--- config.mk ---
export PLATFORM = asap7
export DESIGN_NAME = mc_control
export DESIGN_NICKNAME = d
export VERILOG_FILES = /design/src/rtl/mc_control.sv
export SDC_FILE = /design/constraint.sdc
export NUM_CORES = 1
export LEC_CHECK = 0
export BUFFER_PORTS_ARGS = -buffer_cell BUFx3_ASAP7_75t_R
export CAP_MARGIN = 20
export CORE_MARGIN = 3
export CORE_UTILIZATION = 50
export CORNER = WC
export DETAILED_ROUTE_END_ITERATION = 8
export HOLD_SLACK_MARGIN = 6.0
export PLACE_DENSITY = 0.8
export SYNTH_ARGS = -nofsm -noshare
export SYNTH_HDL_FRONTEND = slang
export SYNTH_SLANG_ARGS = --single-unit
--- constraint.sdc ---
# times in ps, capacitances in fF
create_clock -name clk -period 450 [get_ports clk]
set_input_delay 90 -clock clk [delete_from_list [all_inputs] [get_ports clk]]
set_output_delay 90 -clock clk [all_outputs]
set_load 1 [all_outputs]
--- src/rtl/mc_control.sv ---
// Multi-cycle MIPS main controller: Moore FSM driving datapath selects/strobes.
// Ports: clk, rst_n, opcode/zero/mem_ready in; mem_req..aluop, illegal, state out.
module mc_control (
  input  logic       clk,
  input  logic       rst_n,
  input  logic [5:0] opcode,
  input  logic       zero,
  input  logic       mem_ready,
  output logic       mem_req,
  output logic       memwrite,
  output logic       irwrite,
  output logic       regwrite,
  output logic       pcen,
  output logic       iord,
  output logic       memtoreg,
  output logic       regdst,
  output logic       alusrca,
  output logic [1:0] alusrcb,
  output logic [1:0] pcsrc,
  output logic [1:0] aluop,
  output logic       illegal,
  output logic [3:0] state
);

  typedef enum logic [3:0] {
    S_FETCH   = 4'd0,
    S_DECODE  = 4'd1,
    S_MEMADR  = 4'd2,
    S_MEMRD   = 4'd3,
    S_MEMWB   = 4'd4,
    S_MEMWR   = 4'd5,
    S_RTYPEEX = 4'd6,
    S_RTYPEWB = 4'd7,
    S_BEQEX   = 4'd8,
    S_ADDIEX  = 4'd9,
    S_ADDIWB  = 4'd10,
    S_JEX     = 4'd11
  } state_t;

  state_t r_state;
  state_t w_next;
  logic   r_run;

  logic w_lw, w_sw, w_rt, w_beq, w_addi, w_j;
  logic w_mem_req, w_memwrite, w_irwrite, w_regwrite;
  logic w_pcwrite, w_branch, w_illegal;

  assign w_lw   = (opcode == 6'b100011);
  assign w_sw   = (opcode == 6'b101011);
  assign w_rt   = (opcode == 6'b000000);
  assign w_beq  = (opcode == 6'b000100);
  assign w_addi = (opcode == 6'b001000);
  assign w_j    = (opcode == 6'b000010);

  // r_run delays the first FETCH access to the first edge after release,
  // so reset deassertion is seen synchronously.
  always_ff @(posedge clk or negedge rst_n) begin
    if (!rst_n) begin
      r_state <= S_FETCH;
      r_run   <= 1'b0;
    end else begin
      r_run <= 1'b1;
      if (r_run) r_state <= w_next;
    end
  end

  always_comb begin
    w_next     = S_FETCH;
    w_mem_req  = 1'b0;
    w_memwrite = 1'b0;
    w_irwrite  = 1'b0;
    w_regwrite = 1'b0;
    w_pcwrite  = 1'b0;
    w_branch   = 1'b0;
    w_illegal  = 1'b0;
    iord       = 1'b0;
    memtoreg   = 1'b0;
    regdst     = 1'b0;
    alusrca    = 1'b0;
    alusrcb    = 2'b00;
    pcsrc      = 2'b00;
    aluop      = 2'b00;
    case (r_state)
      S_FETCH: begin
        w_mem_req = 1'b1;
        alusrcb   = 2'b01;
        w_irwrite = mem_ready;
        w_pcwrite = mem_ready;
        w_next    = mem_ready ? S_DECODE : S_FETCH;
      end
      S_DECODE: begin
        alusrcb = 2'b11;
        unique case (1'b1)
          w_lw, w_sw: w_next = S_MEMADR;
          w_rt:       w_next = S_RTYPEEX;
          w_beq:      w_next = S_BEQEX;
          w_addi:     w_next = S_ADDIEX;
          w_j:        w_next = S_JEX;
          default: begin
            w_next    = S_FETCH;
            w_illegal = 1'b1;
          end
        endcase
      end
      S_MEMADR: begin
        alusrca = 1'b1;
        alusrcb = 2'b10;
        unique case (1'b1)
          w_lw:    w_next = S_MEMRD;
          w_sw:    w_next = S_MEMWR;
          default: w_next = S_FETCH;
        endcase
      end
      S_MEMRD: begin
        w_mem_req = 1'b1;
        iord      = 1'b1;
        w_next    = mem_ready ? S_MEMWB : S_MEMRD;
      end
      S_MEMWB: begin
        w_regwrite = 1'b1;
        memtoreg   = 1'b1;
      end
      S_MEMWR: begin
        w_mem_req  = 1'b1;
        w_memwrite = 1'b1;
        iord       = 1'b1;
        w_next     = mem_ready ? S_FETCH : S_MEMWR;
      end
      S_RTYPEEX: begin
        alusrca = 1'b1;
        aluop   = 2'b10;
        w_next  = S_RTYPEWB;
      end
      S_RTYPEWB: begin
        regdst     = 1'b1;
        w_regwrite = 1'b1;
      end
      S_BEQEX: begin
        alusrca  = 1'b1;
        aluop    = 2'b01;
        pcsrc    = 2'b01;
        w_branch = 1'b1;
      end
      S_ADDIEX: begin
        alusrca = 1'b1;
        alusrcb = 2'b10;
        w_next  = S_ADDIWB;
      end
      S_ADDIWB: w_regwrite = 1'b1;
      S_JEX: begin
        pcsrc     = 2'b10;
        w_pcwrite = 1'b1;
      end
      default: w_next = S_FETCH;
    endcase
  end

  // Strobes are suppressed until the first edge after reset release.
  assign mem_req  = w_mem_req & r_run;
  assign memwrite = w_memwrite & r_run;
  assign irwrite  = w_irwrite & r_run;
  assign regwrite = w_regwrite & r_run;
  assign pcen     = (w_pcwrite | (w_branch & zero)) & r_run;
  assign illegal  = w_illegal & r_run;
  assign state    = r_state;

endmodule
==> run_results.csv, run 1 <==
group,metric,value,unit
final_layout,multiInputGateArea,7.36,um^2
final_layout,final_common_cell,"BUFx3",
route,num_vias,1058,
cts,cts-htree-levels,1,
sta,maxSlewHeadroom,74.5,%
final_layout,drive_above_1_share,59.3,%
route,wl_m2,86,um
placement,placed_cells_incl_taps,159,
placement,portBuffers,29,
worst_hold_path,hp-class,"input pin to asynchronous set/reset pin",
setup_path,end_kind,"output pin",
sta,rsz0062_at_grt,"no",
final_layout,syn_to_final_growth,44.2,%
sta,setup_tns,0,ps
final_layout,fin_cells,172,
route,routed_wl,297,um
sta,finClkSkew,2.72,ps
setup_path,startpoint_type,"flip-flop",
grt,grt_pass1_wl,468,um
die,io_pins,30,
job,drv_cap,0,
logic_synthesis,netlist_area,10.7,um^2
route,drc,0,
final_layout,nets,151,
final_layout,num_antenna_cells,0,
sta,fin_crit_sh,98.4,%
power,p_total,0.0776,mW
route,firstDrtPassIters,2,
setup_path,crit_type,"flip-flop to output pin",
logic_synthesis,synth_comb_area_leader,"simple AND/OR/NAND/NOR gates",
cts,clkTransAtPathRegs,19,ps
die,initial_core_util,53.9,%
logic_synthesis,synth_cell_type_count,33,
power,p_per_area,5030,nW/um^2
sta,layout_min_cycle_time,443,ps
cts,cts_made_buffers,3,
logic_synthesis,synth_top_area_share,17.7,%
cts,clockBufferDepth,2,
cts,cts_sinks,5,
setup_path,cp_data_arrival_time,353,ps
logic_synthesis,syn_avg_cell_area,0.112,um^2
logic_synthesis,synth_cells,95,
placement,dp_hpwl,253,um
die,die_w,10.6,um
route,drt_iter0_drc,14,
final_layout,fill_cells,118,
route,ant_nets,0,
logic_synthesis,synth-xor-area-share,3.00,%
sta,fmax,2260,MHz
die,core,19.8,um^2
sta,slew_violations,0,
cts,clock_latency,52,ps
sta,finalSetupViolCount,0,
logic_synthesis,yosysWarnings,1,
logic_synthesis,ys_seq_elements,5,
grt,grtUsageTotal,3.21,%
cts,cts_root_buffer,"BUFx2",
die,placementRows,16,
route,wl_m3,138,um
grt,globalRouteOverflowTotal,0,
logic_synthesis,yosys.area_share.simple,40.7,%
setup_path,required,360,ps
route,wl_m4,35,um
logic_synthesis,synth-seq-area-share,17.7,%
final_layout,seqCellArea,1.90,um^2
power,p_leak,199,nW
status,run_status,"complete, no violations",
final_layout,final_cell_mix,"BUFx3, BUFx2, OA21x2",
grt,grt_pass1_vias,1006,
logic_synthesis,ys_top_cells_by_area,"DFFASRHQNx1, OA21x2, NOR2x1",
die,die_h,10.6,um
sta,hold_violations,0,
placement,gp_congestion,0.493,
grt,grt_max_degree,17,
sta,tightest_slew,81.6,ps
cts,hold_buffers,0,
logic_synthesis,synth_area_leader_cell,"DFFASRHQNx1",
logic_synthesis,synth_fa_ha_area_share,0,%
cts,tritoncts,"built",
die,dieArea,113,um^2
route,drt-vias-per-instance,6.15,
logic_synthesis,synth_compound_area_share,25.1,%
setup_path,worstPathMaxFanout,12,
route,wire_per_inst,1.73,um
power,ir_drop,1.86,mV
path summary, 6_finish.rpt:
path                       startpoint       end  slack (ps)  cells after the start
max                          state[0]   illegal           7                      5
min                             rst_n  state[0]          27                      1
max reg2reg                  state[2]  state[2]          90                      7
min reg2reg                     r_run  state[0]         118                      2
max in group asynchronous       rst_n  state[3]         408                      1
min in group clk            mem_ready  state[0]          93                      3
power breakdown:
group | leakage (nW) | total (mW) | switching [mW] | internal [mW]
Clock | 3.77 | 0.0110 | 0.00411 | 0.00692
Sequential | 11.6 | 0.0110 | 0.000745 | 0.0102
Combinational | 183 | 0.0556 | 0.0256 | 0.0298
area by class of cell:
class                   instances  share of cell area [%]
clock buffers                   4                    1.89
inverters                      11                    3.69
multi-input cells              68                    47.8
flip-flops and latches          5                    12.3
well taps                      32                    6.05
tie cells                       6                    1.70
repair buffers                 46                    26.6
Yosys cell counts:
library cell	n
AO211x2	1
AND3x1	4
INVx4	1
DFFASRHQNx1	5
BUFx3	2
OR5x1	2
NOR2x1	7
INVx1	7
INVx2	3
AOI22x1	2
OR2x2	2
OAI22x1	1
BUFx6f	1
OR5x2	1
NAND3x1	1
OR3x1	4
OA21x2	8
BUFx2	7
OA22x2	1
XNOR2x2	1
AND5x1	1
AND3x4	1
TIEHIx1	1
AOI211x1	1
AND4x1	5
NAND2x1	6
XOR2x2	1
AO21x1	2
AND2x2	6
OA211x2	5
NOR2x2	1
OR4x1	3
AO32x1	1
layer usage:
metal,share of wire [%],GRT usage (%),vias up
M5,12,2.75,0
M2,29,5.41,551
M6,0,0,0
M1,-,-,419
M7,0,0,-
M4,12,1.40,22
M3,46,6.23,66
worst max-delay path, stage by stage, from the launching register on:
cell,delay [ps]
DFFASRHQNx1,91
BUFx6f,43
INVx4,13
AND4x2,61
AND5x1,62
BUFx3,29
sequential cells by signal, summed over array words and instances (netlist names):
name   cells
state      4
r_run      1
metrics by stage:
stage	util, %	setup slack, ps	instance area (um^2)	hold slack (ps)
global placement	71.6	31.7	14.2	84.2
finish	77.7	7.27	15.4	26.9
floorplan	-	47.5	10.9	61.8
CTS	75.0	1.18	14.9	26.5
detailed placement	71.6	28.4	14.2	84.3
global route	77.7	0.184	15.4	24.8
what timing repair did:
item / CTS / global route
setup endpoints to repair: 10 / 8
setup buffers: 3 / 6
resized for setup: 1 / 2
kinds of logic after synthesis:
logic type,count (synthesis)
other,1
DFF,5
xor gates and xnor gates,2
buffers and inverters,21
and+or+nand+nor,44
AOI/OAI and AO/OA,22
Note: power is estimated with default switching activity, not from simulation.
==> run 2, diff against run 1 <==
--- a/config.mk
+++ b/config.mk
@@ -5,7 +5,7 @@
 export SDC_FILE = /design/constraint.sdc
 export NUM_CORES = 1
 export LEC_CHECK = 0
-export BUFFER_PORTS_ARGS = -buffer_cell BUFx3_ASAP7_75t_R
+export BUFFER_PORTS_ARGS = -buffer_cell BUFx2_ASAP7_75t_R
 export CAP_MARGIN = 20
 export CORE_MARGIN = 3
 export CORE_UTILIZATION = 50
==> run 2 against run 1 <==
Against the previous run:
- core utilization shrank 2.9 points
- critical path type unchanged
- critical path depth grew 1
- cell area shrank 3.8%
- sequential share of layout area grew 0.48 points
- global-route usage is essentially flat
- total power shrank 4.3%
- clock-buffer cell count is the same
==> run_results.csv, run 2 (synthesis gave the netlist of run 1 again) <==
group,metric,value,unit
status,run_status,"complete, no violations",
setup_path,r2r_start,"state[0]",
final_layout,largest_reg_flops,4,
placement,portBuffers,29,
cts,clkTransAtPathRegs,19,ps
sta,fmax,2270,MHz
setup_path,reg2reg_depth,6,
setup_path,cp_data_arrival_time,350,ps
grt,grtUsageTotal,3.25,%
route,routed_wl,305,um
power,power.net_switching,0.0304,mW
die,die_w,10.6,um
die,placementRows,16,
power,power.share.clock,15.0,%
sta,hold_violations,0,
sta,tightest_slew,81.3,ps
power,ir_drop,1.64,mV
final_layout,drive_above_1_share,58.8,%
grt,globalRouteOverflowTotal,0,
route,wire_per_inst,1.82,um
final_layout,fill_cells,129,
sta,setup_tns,0,ps
final_layout,nets,147,
grt,grt_pass1_vias,976,
cts,cts_sinks,5,
route,firstDrtPassIters,2,
job,drv_cap,0,
final_layout,syn_to_final_growth,38.7,%
sta,layout_min_cycle_time,440,ps
sta,finalSetupViolCount,0,
cts,clockBufferDepth,2,
sta,maxSlewHeadroom,74.6,%
route,drt-vias-per-instance,6.24,
final_layout,utilization,74.8,%
sta,slew_violations,0,
cts,cts_made_buffers,3,
grt,grt_pass1_wl,466,um
power,internal-power,0.0437,mW
setup_path,startpoint_type,"flip-flop",
power,p_per_area,5010,nW/um^2
setup_path,r2r_end,"state[2]",
power,p_comb_share,70.3,%
cts,cts-htree-levels,1,
sta,finClkSkew,2.79,ps
die,initial_core_util,53.9,%
setup_path,end_kind,"output pin",
cts,clock_latency,53,ps
worst_hold_path,hp-class,"input pin to asynchronous set/reset pin",
power,p_seq_share,14.7,%
die,io_pins,30,
die,core,19.8,um^2
power,p_leak,178,nW
die,dieArea,113,um^2
power,sw_frac_of_total,40.9,%
final_layout,num_antenna_cells,0,
grt,grt_max_degree,15,
route,drc,0,
cts,tritoncts,"built",
placement,gp_congestion,0.499,
setup_path,worstPathMaxFanout,14,
route,drt_iter0_drc,22,
die,die_h,10.6,um
setup_path,regToRegSetupSlack,82,ps
route,ant_nets,0,
setup_path,required,360,ps
final_layout,final_common_cell,"BUFx2",
final_layout,final_cell_mix,"BUFx2, OA21x2, INVx1, NOR2x1",
sta,fin_crit_sh,97.8,%
sta,rsz0062_at_grt,"no",
placement,dp_hpwl,249,um
setup_path,crit_type,"flip-flop to output pin",
cts,cts_root_buffer,"BUFx2",
route,num_vias,1048,
-- run 2: power by group through the flow --
stage	clock network [mW]	logic, mW	registers, mW
final	0.0111	0.0522	0.0109
after global routing	0.0119	0.0550	0.0110
after CTS	0.0112	0.0523	0.0109
after detailed placement	0	0.0462	0.0124
after global placement	0	0.0457	0.0124
after floorplan	0	0.0353	0.0116
-- run 2: worst max-delay path: stages, from the launching register on --
cell         delay, ps
DFFASRHQNx1         85
BUFx6f              39
INVx2               26
AND2x2              38
AO32x1              45
AND2x2              30
BUFx2               30
-- run 2: layout make-up --
| class | count | area (um^2) | area share, % |
|---|---|---|---|
| multi-input combinational | 68 | 7.42 | 50.0 |
| timing repair buffer | 42 | 3.46 | 23.3 |
| inverter | 11 | 0.569 | 3.83 |
| clock buffer | 4 | 0.292 | 1.97 |
| tie | 6 | 0.262 | 1.77 |
| tap | 32 | 0.933 | 6.29 |
| sequential | 5 | 1.90 | 12.8 |
-- run 2: timing repair --
| item | in CTS | in global routing |
|---|---|---|
| gates resized for setup | 1 | 2 |
| endpoints found under the setup margin | 11 | 3 |
| setup buffers | 7 | 1 |
| hold buffers | 0 | 0 |
| pin swaps | 1 | 0 |
-- run 2: worst max-delay path by stage --
| stage | end | startpoint | cells past startpoint | slack, ps |
|---|---|---|---|---|
| 2_1_floorplan | iord | state[1] | 5 | 47 |
| 3_3_place_gp | illegal | opcode[3] | 6 | 23 |
| 3_5_place_dp | illegal | opcode[3] | 6 | 16 |
| 4_1_cts | illegal | state[0] | 5 | 3 |
| 5_1_grt | regwrite | state[2] | 6 | 0.5 |
| 6_report | regwrite | state[2] | 6 | 10 |
-- run 2: layer usage --
metal	up-vias	routed length, um	part of all wire (%)	GRT usage, %
M7	-	0	0	0
M3	68	144	47	6.18
M2	547	83	27	5.10
M6	0	0	0	0
M4	22	37	12	1.61
M5	0	40	13	3.22
M1	411	-	-	-
-- run 2: per-stage QoR --
step / instance area (um^2) / hold slack (ps) / power [mW] / setup slack (ps) / instances
detailed placement: 13.7 / 87.1 / 0.0586 / 16.5 / 157
floorplan: 10.9 / 61.8 / 0.0469 / 47.5 / 100
global route: 14.8 / 26.9 / 0.0779 / 0.519 / 168
CTS: 14.8 / 29.4 / 0.0744 / 2.81 / 168
global placement: 13.7 / 86.9 / 0.0581 / 22.9 / 157
finish: 14.8 / 29.7 / 0.0742 / 10.0 / 168
==> run 3, diff against run 2 <==
--- a/config.mk
+++ b/config.mk
@@ -5,9 +5,9 @@
 export SDC_FILE = /design/constraint.sdc
 export NUM_CORES = 1
 export LEC_CHECK = 0
-export BUFFER_PORTS_ARGS = -buffer_cell BUFx2_ASAP7_75t_R
+export BUFFER_PORTS_ARGS = -buffer_cell BUFx3_ASAP7_75t_R
 export CAP_MARGIN = 20
-export CORE_MARGIN = 3
+export CORE_MARGIN = 0.5
 export CORE_UTILIZATION = 50
 export CORNER = WC
 export DETAILED_ROUTE_END_ITERATION = 8
==> run 3 against run 2 <==
Against the previous run:
- routed wire length down 25%
- via count down 2.1%
- critical path depth unchanged
- largest power group unchanged
==> run_results.csv, run 3 (synthesis gave the netlist of run 1 again) <==
group,metric,value,unit
setup_path,slowest_stage,"DFFASRHQNx1",
grt,use_m4,1.46,%
sta,fin_crit_sh,98.0,%
route,firstDrtPassIters,3,
setup_path,path_buf_inv,3,
setup_path,r2r_end,"state[2]",
final_layout,nets,148,
final_layout,seqCellArea,1.90,um^2
route,num_vias,1026,
setup_path,end_kind,"output pin",
setup_path,critPathTopFamily,"buffers and inverters",
grt,grt_max_degree,15,
cts,clockBufferDepth,2,
placement,gp_congestion,0.507,
setup_path,required,360,ps
final_layout,final_common_cell,"BUFx3",
worst_hold_path,hp-class,"input pin to asynchronous set/reset pin",
final_layout,fin_area,15.4,um^2
route,wire_per_inst,1.36,um
route,routed_wl,229,um
final_layout,fill_cells,114,
sta,slew_violations,0,
grt,use_m3,19.6,%
status,run_status,"complete, no violations",
cts,hold_buffers,0,
cts,clock_latency,52,ps
cts,cts_sinks,5,
setup_path,crit_type,"flip-flop to output pin",
final_layout,final_cell_mix,"BUFx3, BUFx2, OA21x2",
grt,grt_pass1_wl,370,um
cts,cts_root_buffer,"BUFx2",
grt,globalRouteOverflowTotal,0,
setup_path,regToRegSetupSlack,84,ps
cts,cts-htree-levels,1,
placement,dpl_cell_area,14.1,um^2
setup_path,startpoint_type,"flip-flop",
die,dieArea,31.6,um^2
die,core,19.6,um^2
power,p_total,0.0779,mW
grt,busiest_layer,"M2",
final_layout,num_antenna_cells,0,
setup_path,r2r_start,"state[0]",
route,drt-vias-per-instance,6.07,
grt,grtUsageTotal,9.73,%
sta,maxSlewHeadroom,75.6,%
sta,hold_violations,0,
sta,finalSetupViolCount,0,
sta,hold_slack,26.3,ps
setup_path,critPathMaxStageDelay,91,ps
final_layout,multiInputGateArea,7.42,um^2
route,ant_nets,0,
die,io_pins,30,
power,p_per_area,5060,nW/um^2
job,drv_cap,0,
final_layout,syn_to_final_growth,44.1,%
final_layout,drive_above_1_share,59.1,%
setup_path,path_cells,"BUFx6f > BUFx2 > AND3x1 > OA21x2 > OA211x2 > BUFx3",
sta,setup_tns,0,ps
grt,grt_pass1_vias,920,
route,drt_iter0_drc,11,
setup_path,cp_data_arrival_time,351,ps
sta,rsz0062_at_grt,"no",
final_layout,largest_reg_flops,4,
die,placementRows,16,
setup_path,worstPathMaxFanout,7,
setup_path,worstSetupStartpoint,"state[1]",
placement,dp_hpwl,170,um
sta,finClkSkew,2.52,ps
placement,portBuffers,29,
setup_path,reg2reg_depth,6,
grt,use_m2,21.5,%
cts,tritoncts,"built",
cts,clkTransAtPathRegs,18,ps
sta,layout_min_cycle_time,441,ps
sta,fmax,2270,MHz
die,initial_core_util,54.5,%
power,p_leak,201,nW
die,die_w,5.62,um
power,ir_drop,1.78,mV
setup_path,path_depth,6,
cts,cts_made_buffers,3,
route,drc,0,
sta,tightest_slew,78.0,ps
die,die_h,5.62,um
run 3: worst max path at each step:
stage,to,slack (ps)
final,pcen,9
after CTS,regwrite,4
after detailed placement,illegal,29
after floorplan,iord,47
after global placement,illegal,32
after global routing,pcen,0.4
run 3: what timing repair did:
item / in CTS / in global routing
pin swaps: 0 / 1
setup endpoints to repair: 7 / 5
setup buffers: 6 / 2
gates resized for setup: 1 / 4
run 3: per-stage QoR:
stage	utilization [%]	setup WS, ps	instances
final	78.6	8.88	169
after global placement	71.8	32.1	157
after CTS	77.1	4.25	167
after floorplan	-	47.5	100
after global routing	78.6	0.410	169
after detailed placement	71.8	29.4	157
run 3: layer usage:
layer,up-vias,wire length (um)
M4,21,21
M1,413,-
M3,67,119
M5,0,10
M7,-,0
M2,525,78
M6,0,0
run 3: layout make-up:
type | count | share of cell area [%]
timing repair buffer | 43 | 26.1
tie | 6 | 1.70
sequential | 5 | 12.3
clock buffer | 4 | 1.89
tap | 32 | 6.06
inverter | 11 | 3.69
multi-input combinational | 68 | 48.2
run 3: report_power, final:
| group | internal (mW) | switching [mW] |
|---|---|---|
| Sequential | 0.0102 | 0.000698 |
| Combinational | 0.0303 | 0.0255 |
| Clock | 0.00691 | 0.00408 |
| Total | 0.0474 | 0.0303 |
